===== config.mk =====
export PLATFORM = ihp-sg13g2
export DESIGN_NAME = uart_rx_frame_parser
export DESIGN_NICKNAME = d
export VERILOG_FILES = /design/src/rtl/uart_rx_frame_parser.sv
export SDC_FILE = /design/constraint.sdc
export NUM_CORES = 1
export LEC_CHECK = 0
export BUFFER_PORTS_ARGS = -buffer_cell sg13g2_buf_2
export CORE_ASPECT_RATIO = 1.5
export CORE_MARGIN = 20
export CORE_UTILIZATION = 45
export CTS_CLUSTER_DIAMETER = 30
export CTS_CLUSTER_SIZE = 7
export DETAILED_ROUTE_END_ITERATION = 8
export GPL_TIMING_DRIVEN = 0
export PLACE_DENSITY = 0.69
export SETUP_SLACK_MARGIN = 0.15
export SLEW_MARGIN = 20
export SYNTH_ARGS = -nofsm -noshare
export SYNTH_HDL_FRONTEND = slang
export SYNTH_SLANG_ARGS = --single-unit

===== constraint.sdc =====
create_clock -name clk -period 3.6 [get_ports clk]
set_input_delay 0.36 -clock clk [delete_from_list [all_inputs] [get_ports clk]]
set_output_delay 0.36 -clock clk [all_outputs]
set_load 0.02 [all_outputs]

===== src/rtl/uart_rx_frame_parser.sv =====
// uart_rx_frame_parser
// Parses framed byte streams of the form SYNC, CMD, LEN, LEN x payload, CHK
// where CHK is the XOR of CMD, LEN and every payload byte. Payload bytes are
// forwarded one cycle after they arrive; completion or abort is signalled by
// a one-cycle frame_ok / frame_err strobe with a sticky abort reason.
//
// Optional feature: define UART_RX_FRAME_TIMEOUT_EN to build an inter-byte
// idle counter that aborts a partially received frame after TIMEOUT_CYCLES
// clock cycles without a byte (err_code 2'b11). Without the macro the parser
// waits indefinitely in every state.
module uart_rx_frame_parser #(
    parameter logic [7:0] SYNC_BYTE      = 8'hA5,
    parameter int         MAX_LEN        = 16,
    parameter int         TIMEOUT_CYCLES = 5500
) (
    input  logic       clk,
    input  logic       reset,
    input  logic [7:0] rx_byte,
    input  logic       rx_byte_valid,
    output logic [7:0] pay_data,
    output logic       pay_valid,
    output logic [7:0] frame_cmd,
    output logic [7:0] frame_len,
    output logic       frame_ok,
    output logic       frame_err,
    output logic [1:0] err_code
);

    localparam logic [7:0] MAX_LEN_B = 8'(MAX_LEN);

    localparam logic [1:0] ERR_NONE    = 2'b00;
    localparam logic [1:0] ERR_CHK     = 2'b01;
    localparam logic [1:0] ERR_LEN     = 2'b10;
`ifdef UART_RX_FRAME_TIMEOUT_EN
    localparam logic [1:0] ERR_TIMEOUT = 2'b11;
    localparam int         IW          = $clog2(TIMEOUT_CYCLES + 1);
    localparam logic [IW-1:0] IDLE_LAST = IW'(TIMEOUT_CYCLES - 1);
`endif

    typedef enum logic [2:0] {
        HUNT    = 3'd0,
        CMD     = 3'd1,
        LEN     = 3'd2,
        PAYLOAD = 3'd3,
        CHECK   = 3'd4
    } state_t;

    state_t     state_q;
    logic [7:0] chk_q;
    logic [7:0] cnt_q;
    logic [7:0] pay_data_q;
    logic       pay_valid_q;
    logic [7:0] frame_cmd_q;
    logic [7:0] frame_len_q;
    logic       frame_ok_q;
    logic       frame_err_q;
    logic [1:0] err_code_q;
`ifdef UART_RX_FRAME_TIMEOUT_EN
    logic [IW-1:0] idle_q;
`endif

    // Running checksum and payload count as they would be after this byte.
    logic [7:0] chk_d;
    logic [7:0] cnt_d;
    assign chk_d = chk_q ^ rx_byte;
    assign cnt_d = cnt_q + 8'd1;

    // Frame FSM with registered outputs; strobes default low every cycle.
    always_ff @(posedge clk) begin
        if (reset) begin
            state_q     <= HUNT;
            chk_q       <= 8'h00;
            cnt_q       <= 8'h00;
            pay_data_q  <= 8'h00;
            pay_valid_q <= 1'b0;
            frame_cmd_q <= 8'h00;
            frame_len_q <= 8'h00;
            frame_ok_q  <= 1'b0;
            frame_err_q <= 1'b0;
            err_code_q  <= ERR_NONE;
`ifdef UART_RX_FRAME_TIMEOUT_EN
            idle_q      <= '0;
`endif
        end else begin
            pay_valid_q <= 1'b0;
            frame_ok_q  <= 1'b0;
            frame_err_q <= 1'b0;
            if (rx_byte_valid) begin
`ifdef UART_RX_FRAME_TIMEOUT_EN
                // A byte always wins over a timeout reached in the same cycle.
                idle_q <= '0;
`endif
                case (state_q)
                    HUNT: begin
                        if (rx_byte == SYNC_BYTE) begin
                            state_q <= CMD;
                            chk_q   <= 8'h00;
                        end
                    end
                    CMD: begin
                        frame_cmd_q <= rx_byte;
                        chk_q       <= chk_d;
                        state_q     <= LEN;
                    end
                    LEN: begin
                        frame_len_q <= rx_byte;
                        chk_q       <= chk_d;
                        cnt_q       <= 8'h00;
                        if (rx_byte == 8'h00) begin
                            state_q <= CHECK;
                        end else if (rx_byte > MAX_LEN_B) begin
                            frame_err_q <= 1'b1;
                            err_code_q  <= ERR_LEN;
                            state_q     <= HUNT;
                        end else begin
                            state_q <= PAYLOAD;
                        end
                    end
                    PAYLOAD: begin
                        chk_q       <= chk_d;
                        pay_data_q  <= rx_byte;
                        pay_valid_q <= 1'b1;
                        cnt_q       <= cnt_d;
                        if (cnt_d == frame_len_q) begin
                            state_q <= CHECK;
                        end
                    end
                    CHECK: begin
                        if (rx_byte == chk_q) begin
                            frame_ok_q <= 1'b1;
                            err_code_q <= ERR_NONE;
                        end else begin
                            frame_err_q <= 1'b1;
                            err_code_q  <= ERR_CHK;
                        end
                        state_q <= HUNT;
                    end
                    default: state_q <= HUNT;
                endcase
            end
`ifdef UART_RX_FRAME_TIMEOUT_EN
            else if (state_q != HUNT) begin
                // Count idle cycles inside a frame; the TIMEOUT_CYCLES-th aborts it.
                if (idle_q == IDLE_LAST) begin
                    frame_err_q <= 1'b1;
                    err_code_q  <= ERR_TIMEOUT;
                    state_q     <= HUNT;
                    idle_q      <= '0;
                end else begin
                    idle_q <= idle_q + 1'b1;
                end
            end
`endif
        end
    end

    assign pay_data  = pay_data_q;
    assign pay_valid = pay_valid_q;
    assign frame_cmd = frame_cmd_q;
    assign frame_len = frame_len_q;
    assign frame_ok  = frame_ok_q;
    assign frame_err = frame_err_q;
    assign err_code  = err_code_q;

endmodule


==> results of run 1 <==
==> cells in the final DEF (no fill, tap or decap) <==
master and count:
sg13g2_mux2_1 1, sg13g2_dfrbpq_1 48, sg13g2_nor3_1 6, sg13g2_nand3b_1 13
sg13g2_or3_1 3, sg13g2_nor2_1 19, sg13g2_a21oi_1 35, sg13g2_xnor2_1 3
sg13g2_nor2b_1 7, sg13g2_xor2_1 10, sg13g2_nor2_2 2, sg13g2_nand3_1 5
sg13g2_and4_1 1, sg13g2_o21ai_1 35, sg13g2_nor4_1 10, sg13g2_a22oi_1 10
sg13g2_nand4_1 1, sg13g2_buf_1 22, sg13g2_nor3_2 1, sg13g2_buf_4 14
sg13g2_nor2b_2 1, sg13g2_a221oi_1 2, sg13g2_and2_1 6, sg13g2_nand2b_1 12
sg13g2_tiehi 48, sg13g2_and4_2 1, sg13g2_buf_2 36, sg13g2_buf_8 3
sg13g2_inv_2 1, sg13g2_nand2_1 36, sg13g2_and3_1 4, sg13g2_inv_1 12
sg13g2_or2_1 3
==> per-stage QoR <==
step	power, W	instances	hold slack, ps	cell area (µm²)	util
after floorplan	0.000820	357	283	5200	-
after global placement	0.000848	390	285	5500	0.539
after detailed placement	0.000853	402	288	5590	0.547
after CTS	0.00105	411	302	5720	0.560
after global routing	0.00108	411	323	5720	0.560
final	0.00105	411	300	5720	0.560
==> worst min-delay path, stage by stage (launching register included) <==
cell             delay, ps
sg13g2_dfrbpq_1        180
sg13g2_nand2_1          30
sg13g2_a21oi_1          50
==> logic make-up (layout without fill, tap and decap cells) <==
family,after synthesis,in the layout,share of synthesized area
and+or+nand+nor,131,131,0.249
AOI/OAI and AO/OA,82,82,0.159
DFF,48,48,0.484
buffers and inverters,34,88,0.0649
xor gates and xnor gates,13,13,0.0388
other,1,48,0.00149
muxes,1,1,0.00373
==> where the power goes <==
| part | internal (W) | switching, W |
|---|---|---|
| combinational | 0.0000347 | 0.0000622 |
| sequential | 0.000739 | 0.00000727 |
| clock | 0.0000919 | 0.000111 |
| total | 0.000865 | 0.000181 |
==> per-layer routing <==
| layer | routed length, µm | track usage | vias to the layer above |
|---|---|---|---|
| Metal5 | 0 | 0 | - |
| Metal4 | 586 | 0.00111 | 0 |
| Metal3 | 3490 | 0.0847 | 55 |
| Metal2 | 5700 | 0.190 | 1041 |
| Metal1 | - | - | 1275 |
==> sequential cells by signal, summed over array words and instances, names as in the netlist <==
signal,flops
frame_cmd,8
chk_q,8
frame_len,8
cnt_q,8
frame_ok,1
state_q,3
err_code,2
pay_data,8
frame_err,1
pay_valid,1
==> area by class of cell <==
cell class,instances,share of cell area
Clock buffer,9,0.0228
Timing Repair Buffer,45,0.0676
Multi-Input combinational cell,227,0.382
Inverter,13,0.0127
Sequential cell,48,0.411
Tie cell,48,0.0609
Buffer,21,0.0425
==> how the worst max path moves through the flow <==
stage / depth (start not counted) / to / startpoint / slack (ps)
final: 7 / chk_q[7] / state_q[2] / 2060
after global routing: 10 / cnt_q[6] / state_q[2] / 1960
after CTS: 7 / chk_q[7] / state_q[2] / 2060
after detailed placement: 10 / cnt_q[5] / state_q[2] / 2090
after global placement: 8 / chk_q[3] / rx_byte[1] / 2130
after floorplan: 8 / chk_q[0] / rx_byte[2] / 2300
==> out/summary.log, run 1 <==
[finish] register area 0.00235 mm²
[finish] fraction of layout cells with a size suffix above 1 0.144
[clock_network] clock insertion delay at the later pin of the skew report 230 ps
[placement] number of buffers added on ports 33
[pwr] leakage power figure 297 nW
[clock_network] number of cells upsized or downsized after cts 0
[logic_synthesis] predominant post-synthesis flop cell sg13g2_dfrbpq_1
[global_route] first-pass GRT wire length 15200 µm
[route] detailed-routing iteration count for the pre-antenna-repair pass 4
[placement] routability congestion estimate from global placement 0.493
[route] vias per std cell 5.77
[run] number of violations of the max-capacitance limit 0
[timing] Final Skew 5.37 ps
[timing] hold violation total from the final report 0
[critical_path] CP required 3700 ps
[logic_synthesis] yosys warns 1
[critical_path] Crit. End Element flop
[logic_synthesis] Post-Synthesis Cells 310
[timing] Setup Viol. Count Final 0
[logic_synthesis] library cell with the highest instance count after synthesis sg13g2_dfrbpq_1
[finish] final-stage net count 424
[timing] number of max-fanout violations in the final report 0
[logic_synthesis] Mapped Area 0.00486 mm²
[clock_network] Hold-fix buffers, CTS 0
[route] number of antenna-violating nets in the routed design 0
[logic_synthesis] count of cell types in the netlist 33
[route] DR WL/cell 23.8 µm
[timing] minimum setup slack in the final design 2060 ps
[critical_path] launching point of the worst reg2reg path state_q[2]
[timing] Total Negative Setup Slacks 0 ps
[finish] multi-input combinational cell area 0.00219 mm²
[logic_synthesis] most frequent cells after synthesis sg13g2_dfrbpq_1, sg13g2_nand2_1, sg13g2_a21oi_1, sg13g2_o21ai_1, sg13g2_nor2_1
[min_path] hold path cells 2
[pwr] worst supply voltage drop on vdd 0.00157 V
[global_route] vias in the first global route 2312
[clock_network] number of buffers between clock root and the deepest sink 2
[global_route] Overall Global Routing Usage 0.0656
[critical_path] maximum net fanout on the critical path 8
[floorplanning] number of placed I/O pins 40
[floorplanning] Starting Density 0.476
[timing] Tmin final 1540 ps
[critical_path] worst reg2reg path depth 7
[timing] Peak Freq 0.648 GHz
[clock_network] master cell of the clock root buffer sg13g2_buf_4
[critical_path] setup slack of the worst register-to-register path 2060 ps
[clock_network] Setup Buffers After CTS 0
[pwr] total power divided by cell area 183 mW/mm²
[timing] max-slew violation count 0
[critical_path] crit-path leading delay family simple AND/OR/NAND/NOR gates
[critical_path] critical path, cell by cell buf_2 -> buf_1 -> nor3_2 -> buf_1 -> nor3_1 -> nand3b_1 -> a21oi_1
[finish] antenna fix cells 0
[logic_synthesis] number of synthesized register bits 48
[global_route] maximum number of pins on one net before global-route repair 9
[timing] pin slew with the least headroom to its limit 552 ps
[route] final routed DRC violation total 0
[critical_path] slowest stage delay, CP 460 ps
[floorplanning] number of standard-cell rows in the floorplan 32
[min_path] Hold Crit Start frame_cmd[0]
[floorplanning] Core Box Area 0.0102 mm²
[critical_path] critical path start-end classification reg -> reg
[clock_network] total number of clock tree sinks 48
[logic_synthesis] largest area contributor in the netlist sg13g2_dfrbpq_1
[timing] final worst-path cycle share 0.429
[finish] Filler Cells Inserted 617
[critical_path] arrival time at the worst endpoint 1640 ps
[placement] worst setup slack after placement 2090 ps
[critical_path] cell with the largest stage delay on the worst path sg13g2_nor3_1
[floorplanning] floorplan die area 0.0209 mm²
[route] 1st-iter DRT viols 103
[route] Detailed Route WL 9770 µm
[critical_path] number of buffers and inverters on the critical path 3
[min_path] Hold Path Sink frame_cmd[0]
[critical_path] capture point of the worst reg-to-reg path chk_q[7]
[clock_network] H-tree depth 3
[logic_synthesis] synthesized area per cell 15.7 µm²
[timing] worst slew margin relative to its limit 0.780
[timing] RSZ-0062 raised after global routing no
[logic_synthesis] share of the yosys chip area belonging to registers 0.484
[clock_network] TritonCTS clock tree done
[logic_synthesis] most area-consuming cells after synthesis sg13g2_dfrbpq_1, sg13g2_a21oi_1, sg13g2_o21ai_1
[critical_path] Most Frequent Cell on Critical Path sg13g2_buf_1
[global_route] number of antenna violations at the first check in global routing 0
[clock_network] CTS buffer count 9
[placement] half-perimeter wire length after placement 7620 µm
[finish] Area Overhead vs Synth 17.6%
[clock_network] clock slew at the register clock pins of the worst setup and hold paths 50 ps
[floorplanning] Tap Cells 0
[route] vias 2371
[floorplanning] floorplan die width 125 µm
[min_path] path type of the worst min-delay path reg -> reg
[status] status finished clean
[global_route] total overflow reported by the global router 0
[logic_synthesis] portion of synthesized cell area occupied by the leading cell type 0.484
[floorplanning] height of the chip 167 µm
[critical_path] type of origin of the critical path flop
Note: power is estimated with default switching activity, not from simulation.
==> run 2: changes to the inputs <==
--- a/config.mk
+++ b/config.mk
@@ -13,7 +13,7 @@
 export CTS_CLUSTER_SIZE = 7
 export DETAILED_ROUTE_END_ITERATION = 8
 export GPL_TIMING_DRIVEN = 0
-export PLACE_DENSITY = 0.69
+export PLACE_DENSITY = 0.72
 export SETUP_SLACK_MARGIN = 0.15
 export SLEW_MARGIN = 20
 export SYNTH_ARGS = -nofsm -noshare
==> constraint.sdc (replaced) <==
create_clock -name clk -period 1.41 [get_ports clk]
set_input_delay 0.141 -clock clk [delete_from_list [all_inputs] [get_ports clk]]
set_output_delay 0.141 -clock clk [all_outputs]
set_load 0.02 [all_outputs]
==> run 2 against run 1 <==
Via count rose by 4.7%. Setup slack got worse by 1900 ps. Global-route usage grew 0.082 points. Clock power grew to 2.6 times the previous value. Clock skew grew 1.0 ps. Utilization increased by 2.2 points. Total power rose to 2.6 times the previous value. Critical endpoint is now state_q[0].
==> out/summary.log, run 2 (synthesis results as in run 1) <==
[finish] commonest cells after routing, fill and taps aside sg13g2_tiehi, sg13g2_dfrbpq_1, sg13g2_buf_2
[placement] worst setup slack after placement -98.0 ps
[critical_path] crit-path leading delay family simple AND/OR/NAND/NOR gates
[global_route] Overall Global Routing Usage 0.0664
[floorplanning] height of the chip 167 µm
[critical_path] arrival time at the worst endpoint 1400 ps
[critical_path] worst reg2reg path depth 10
[timing] pin slew with the least headroom to its limit 278 ps
[pwr] share of total power in the clock network 0.197
[critical_path] critical path start-end classification reg -> reg
[timing] worst slew margin relative to its limit 0.889
[timing] Tmin final 1280 ps
[timing] final worst-path cycle share 0.907
[pwr] total power divided by cell area 456 mW/mm²
[finish] fraction of layout cells with a size suffix above 1 0.169
[pwr] internal power component 0.00223 W
[floorplanning] floorplan die width 125 µm
[route] final routed DRC violation total 0
[status] status finished clean
[finish] antenna fix cells 0
[pwr] Logic pwr share 0.102
[route] Detailed Route WL 10200 µm
[min_path] path type of the worst min-delay path in -> reg
[finish] final-stage net count 439
[run] number of violations of the max-capacitance limit 0
[critical_path] Most Frequent Cell on Critical Path sg13g2_buf_8
[floorplanning] Tap Cells 0
[placement] number of buffers added on ports 33
[clock_network] Hold-fix buffers, CTS 0
[critical_path] maximum net fanout on the critical path 3
[route] vias per std cell 5.83
[critical_path] critical path, cell by cell buf_8 -> buf_16 -> and4_2 -> and3_1 -> buf_8 -> o21ai_1 -> nor2b_2 -> buf_1 -> nor4_1 -> nor2_1
[timing] max-slew violation count 0
[critical_path] type of origin of the critical path flop
[clock_network] total number of clock tree sinks 48
[route] number of antenna-violating nets in the routed design 0
[global_route] number of antenna violations at the first check in global routing 0
[clock_network] number of buffers between clock root and the deepest sink 2
[placement] half-perimeter wire length after placement 7520 µm
[finish] Area Overhead vs Synth 22.3%
[critical_path] setup slack of the worst register-to-register path 130 ps
[timing] Peak Freq 0.782 GHz
[pwr] worst supply voltage drop on vdd 0.00508 V
[finish] post-layout instance area 0.00595 mm²
[critical_path] CP required 1530 ps
[critical_path] launching point of the worst reg2reg path cnt_q[0]
[pwr] switching power 0.000487 W
[timing] minimum setup slack in the final design 130 ps
[critical_path] launch point of the critical path cnt_q[0]
[floorplanning] floorplan die area 0.0209 mm²
[floorplanning] number of placed I/O pins 40
[timing] hold violation total from the final report 0
[route] DR WL/cell 23.8 µm
[route] vias 2482
[pwr] sequential share of power 0.702
[finish] fraction of the core area covered by cells at the end of the flow 0.582
[global_route] vias in the first global route 2356
[timing] Final Skew 6.39 ps
[global_route] total overflow reported by the global router 0
[clock_network] clock insertion delay at the later pin of the skew report 230 ps
[route] 1st-iter DRT viols 167
[placement] placed standard-cell area 0.00559 mm²
[timing] Setup Viol. Count Final 0
[clock_network] H-tree depth 3
[critical_path] cell with the largest stage delay on the worst path sg13g2_dfrbpq_1
[clock_network] clock slew at the register clock pins of the worst setup and hold paths 50 ps
[route] detailed-routing iteration count for the pre-antenna-repair pass 4
[pwr] switching share of power 0.179
[critical_path] crit path to state_q[0]
[placement] routability congestion estimate from global placement 0.483
[global_route] first-pass GRT wire length 15400 µm
[critical_path] WP depth 10
[critical_path] capture point of the worst reg-to-reg path state_q[0]
[critical_path] number of buffers and inverters on the critical path 4
[critical_path] Crit. End Element flop
[critical_path] slowest stage delay, CP 190 ps
[floorplanning] Core Box Area 0.0102 mm²
[clock_network] master cell of the clock root buffer sg13g2_buf_4
[finish] most common cell after layout, fill and taps aside sg13g2_tiehi
[timing] number of max-fanout violations in the final report 0
[clock_network] TritonCTS clock tree done
[pwr] leakage power figure 292 nW
[timing] RSZ-0062 raised after global routing yes
[clock_network] CTS buffer count 9
[floorplanning] number of standard-cell rows in the floorplan 32
[global_route] maximum number of pins on one net before global-route repair 9
[timing] hold_ws 122 ps
[floorplanning] Starting Density 0.476
==> run 2: cell types whose count changed in the layout (fill, tap and decap cells not counted), sizes merged <==
cell,previous run,this run
buf,75,90
==> run 2: worst min path at each step <==
| stage | start | to | cells after the start |
|---|---|---|---|
| final | rx_byte[5] | pay_data[5] | 3 |
| after global routing | rx_byte[5] | pay_data[5] | 3 |
| after CTS | rx_byte[5] | pay_data[5] | 3 |
| after detailed placement | pay_data[5] | pay_data[5] | 2 |
| after global placement | pay_data[6] | pay_data[6] | 2 |
| after floorplan | rx_byte[1] | frame_cmd[1] | 2 |
==> run 2: tightest hold or removal path: stages <==
cell            delay (ps)
sg13g2_buf_4            90
sg13g2_inv_1            40
sg13g2_a22oi_1          50
==> run 2: timing repair <==
item                                    4_1_cts  5_1_grt
resized for setup                            14        4
pin swaps                                     8        6
endpoints found under the setup margin       33       24
setup buffers                                10        5
==> run 2: metal layers <==
layer | global-route usage | routed length [µm]
Metal2 | 0.191 | 6030
Metal5 | 0 | 21
Metal3 | 0.0871 | 3700
Metal4 | 0.000222 | 414
==> run 2: power groups by stage <==
stage	logic [W]	registers [W]	clock network, W
floorplan	0.000158	0.00194	0
global placement	0.000234	0.00193	0
detailed placement	0.000246	0.00193	0
CTS	0.000257	0.00190	0.000543
global route	0.000301	0.00190	0.000594
finish	0.000276	0.00190	0.000534
==> run 2: area by class of cell <==
cell class              instances  area [µm²]
plain buffers                  21         252
clock buffers                   9         131
fillers                       579        4270
inverters                      13        72.6
multi-input cells             227        2220
flip-flops and latches         48        2350
tie cells                      48         348
repair buffers                 60         572
==> run 2: through the flow <==
stage	TNS, ps	total power, W	instances
after floorplan	0	0.00209	357
after global placement	0	0.00216	390
after detailed placement	-657	0.00218	402
after CTS	0	0.00270	421
after global routing	0	0.00280	426
final	0	0.00271	426
==> run 3: changes to the inputs <==
--- a/config.mk
+++ b/config.mk
@@ -5,16 +5,19 @@
 export SDC_FILE = /design/constraint.sdc
 export NUM_CORES = 1
 export LEC_CHECK = 0
+export ABC_AREA = 1
 export BUFFER_PORTS_ARGS = -buffer_cell sg13g2_buf_2
 export CORE_ASPECT_RATIO = 1.5
 export CORE_MARGIN = 20
 export CORE_UTILIZATION = 45
+export CTS_BUF_LIST = sg13g2_buf_4 sg13g2_buf_8
 export CTS_CLUSTER_DIAMETER = 30
 export CTS_CLUSTER_SIZE = 7
 export DETAILED_ROUTE_END_ITERATION = 8
 export GPL_TIMING_DRIVEN = 0
 export PLACE_DENSITY = 0.72
 export SETUP_SLACK_MARGIN = 0.15
+export SKIP_CTS_REPAIR_TIMING = 1
 export SLEW_MARGIN = 20
 export SYNTH_ARGS = -nofsm -noshare
 export SYNTH_HDL_FRONTEND = slang
==> run 3 against run 2 <==
Setup slack got worse by 130 ps. Clock power fell by 2%. Register-to-register slack got worse by 130 ps. Critical path type unchanged. Critical endpoint is now state_q[1]. Largest power group unchanged.
==> out/summary.log, run 3 <==
[status] status finished clean
[clock_network] CTS buffer count 9
[pwr] Overall Power 0.00359 W
[logic_synthesis] Post-Synthesis Cells 291
[route] Detailed Route WL 9280 µm
[min_path] path type of the worst min-delay path in -> reg
[placement] half-perimeter wire length after placement 7300 µm
[logic_synthesis] most area-consuming cells after synthesis sg13g2_dfrbpq_1, sg13g2_nand2_1, sg13g2_a21oi_1
[placement] # placed instances 387
[route] number of antenna-violating nets in the routed design 0
[logic_synthesis] yosys warns 1
[global_route] number of antenna violations at the first check in global routing 0
[pwr] internal power component 0.00266 W
[timing] Tmin final 1410 ps
[floorplanning] floorplan die width 121 µm
[logic_synthesis] share of the yosys chip area belonging to registers 0.531
[critical_path] arrival time at the worst endpoint 1520 ps
[route] routed length on Metal2 5290 µm
[finish] most common cell after layout, fill and taps aside sg13g2_tiehi
[timing] hold violation total from the final report 0
[clock_network] master cell of the clock root buffer sg13g2_buf_4
[timing] final worst-path cycle share 0.998
[global_route] Overall Global Routing Usage 0.0679
[clock_network] total number of clock tree sinks 48
[logic_synthesis] count of cell types in the netlist 23
[logic_synthesis] synthesized area per cell 15.2 µm²
[critical_path] maximum net fanout on the critical path 5
[logic_synthesis] predominant post-synthesis flop cell sg13g2_dfrbpq_1
[placement] routability congestion estimate from global placement 0.489
[route] vias per std cell 5.57
[floorplanning] floorplan die area 0.0196 mm²
[finish] commonest cells after routing, fill and taps aside sg13g2_tiehi, sg13g2_buf_2, sg13g2_dfrbpq_1
[logic_synthesis] largest area contributor in the netlist sg13g2_dfrbpq_1
[timing] Peak Freq 0.711 GHz
[finish] Filler Cells Inserted 532
[pwr] share of total power in the clock network 0.146
[timing] minimum setup slack in the final design 2.76 ps
[logic_synthesis] Mapped Area 0.00443 mm²
[timing] Final Skew 5.19 ps
[clock_network] H-tree depth 3
[route] detailed-routing iteration count for the pre-antenna-repair pass 4
[placement] placed standard-cell area 0.00520 mm²
[placement] worst setup slack after placement -116 ps
[pwr] worst supply voltage drop on vdd 0.00526 V
[route] vias 2243
[critical_path] Crit. End Element flop
[global_route] total overflow reported by the global router 0
[pwr] sequential share of power 0.621
[timing] number of max-fanout violations in the final report 0
[route] 1st-iter DRT viols 133
[finish] Area Overhead vs Synth 22.8%
[pwr] leakage power figure 270 nW
[logic_synthesis] most frequent cells after synthesis sg13g2_dfrbpq_1, sg13g2_nand2_1, sg13g2_inv_1, sg13g2_a21oi_1, sg13g2_o21ai_1
[floorplanning] Starting Density 0.469
[placement] number of buffers added on ports 39
[pwr] total power divided by cell area 659 mW/mm²
[finish] Post-Layout Cell Count 403
[timing] max-slew violation count 0
[critical_path] type of origin of the critical path flop
[finish] fraction of the core area covered by cells at the end of the flow 0.576
[logic_synthesis] portion of synthesized cell area occupied by the leading cell type 0.531
[route] final routed DRC violation total 0
[critical_path] CP required 1520 ps
[pwr] switching share of power 0.259
[global_route] vias in the first global route 2194
[pwr] Logic pwr share 0.233
[clock_network] TritonCTS clock tree done
[clock_network] clock insertion delay at the later pin of the skew report 230 ps
[logic_synthesis] library cell with the highest instance count after synthesis sg13g2_dfrbpq_1
[global_route] first-pass GRT wire length 14200 µm
[pwr] switching power 0.000930 W
[route] routed length on Metal3 3230 µm
[floorplanning] height of the chip 162 µm
[logic_synthesis] number of synthesized register bits 48
[route] Detail Route Metal4 WL 751 µm
[finish] final-stage net count 416
[min_path] hold path cells 2
[route] DR WL/cell 23.0 µm
[global_route] maximum number of pins on one net before global-route repair 9
[timing] pin slew with the least headroom to its limit 271 ps
[clock_network] number of buffers between clock root and the deepest sink 2
[finish] post-layout instance area 0.00544 mm²
[finish] antenna fix cells 0
[timing] Setup Viol. Count Final 0
[clock_network] clock slew at the register clock pins of the worst setup and hold paths 50 ps
[floorplanning] Core Box Area 0.00945 mm²
[floorplanning] number of placed I/O pins 40
[timing] RSZ-0062 raised after global routing yes
[run] number of violations of the max-capacitance limit 0
[floorplanning] Tap Cells 0
[floorplanning] number of standard-cell rows in the floorplan 31
[finish] fraction of layout cells with a size suffix above 1 0.196
[critical_path] critical path start-end classification reg -> reg
[timing] worst slew margin relative to its limit 0.892
[critical_path] worst reg2reg path depth 15
run 3: final cells by class:
| cell class | instances | area (µm²) | area share |
|---|---|---|---|
| flip-flops and latches | 48 | 2360 | 0.434 |
| repair buffers | 56 | 495 | 0.0910 |
| multi-input cells | 191 | 1790 | 0.328 |
| clock buffers | 9 | 131 | 0.0240 |
| tie cells | 48 | 348 | 0.0640 |
| plain buffers | 9 | 85.3 | 0.0157 |
| inverters | 42 | 234 | 0.0430 |
run 3: power by group through the flow:
stage          clock network (W)  logic (W)  registers, W
3_5_place_dp                   0   0.000807       0.00224
2_1_floorplan                  0   0.000458       0.00230
4_1_cts                 0.000544   0.000814       0.00222
5_1_grt                 0.000601   0.000933       0.00224
6_report                0.000524   0.000837       0.00223
3_3_place_gp                   0   0.000772       0.00224
run 3: final timing paths:
| path | from | endpoint | slack (ps) |
|---|---|---|---|
| max | cnt_q[0] | state_q[1] | 3 |
| min | reset | chk_q[7] | 100 |
| max reg2reg | cnt_q[0] | state_q[1] | 3 |
| min reg2reg | frame_cmd[7] | frame_cmd[7] | 290 |
run 3: metrics by stage:
step           hold slack, ps  setup TNS, ps
2_1_floorplan             194              0
3_3_place_gp              275           -122
3_5_place_dp              278          -1130
4_1_cts                  69.9          -1360
5_1_grt                  70.3           -497
6_report                 96.0              0
run 3: per-layer routing:
layer / share of wire / vias to the layer above / global-route usage
Metal2: 0.57 / 967 / 0.196
Metal4: 0.081 / 0 / 0.00311
Metal3: 0.35 / 92 / 0.0855
Metal1: - / 1184 / -
Metal5: 0 / - / 0
run 3: cell families (layout without fill, tap and decap cells):
| group | count (synthesis) | after routing | share of synthesized area |
|---|---|---|---|
| other | 1 | 48 | 0.00164 |
| XOR/XNOR | 13 | 13 | 0.0426 |
| flip-flops | 48 | 48 | 0.531 |
| buffers and inverters | 51 | 116 | 0.0704 |
| AO/OA/AOI/OAI | 67 | 67 | 0.140 |
| AND/OR/NAND/NOR | 111 | 111 | 0.215 |
run 3: worst max-delay path, cell delays in order (launching register included):
cell and delay (ps):
sg13g2_dfrbpq_2 210, sg13g2_nand3_1 170, sg13g2_buf_1 120, sg13g2_nand3_1 50, sg13g2_nand2_1 60, sg13g2_nor2_1 100, sg13g2_nand2_1 70, sg13g2_nor2_1 60
sg13g2_nand2_1 60, sg13g2_nor2_1 80, sg13g2_nand2_2 60, sg13g2_nand2_2 40, sg13g2_nand2_2 70, sg13g2_nand2_2 40, sg13g2_nand2_2 40, sg13g2_nor2b_2 50
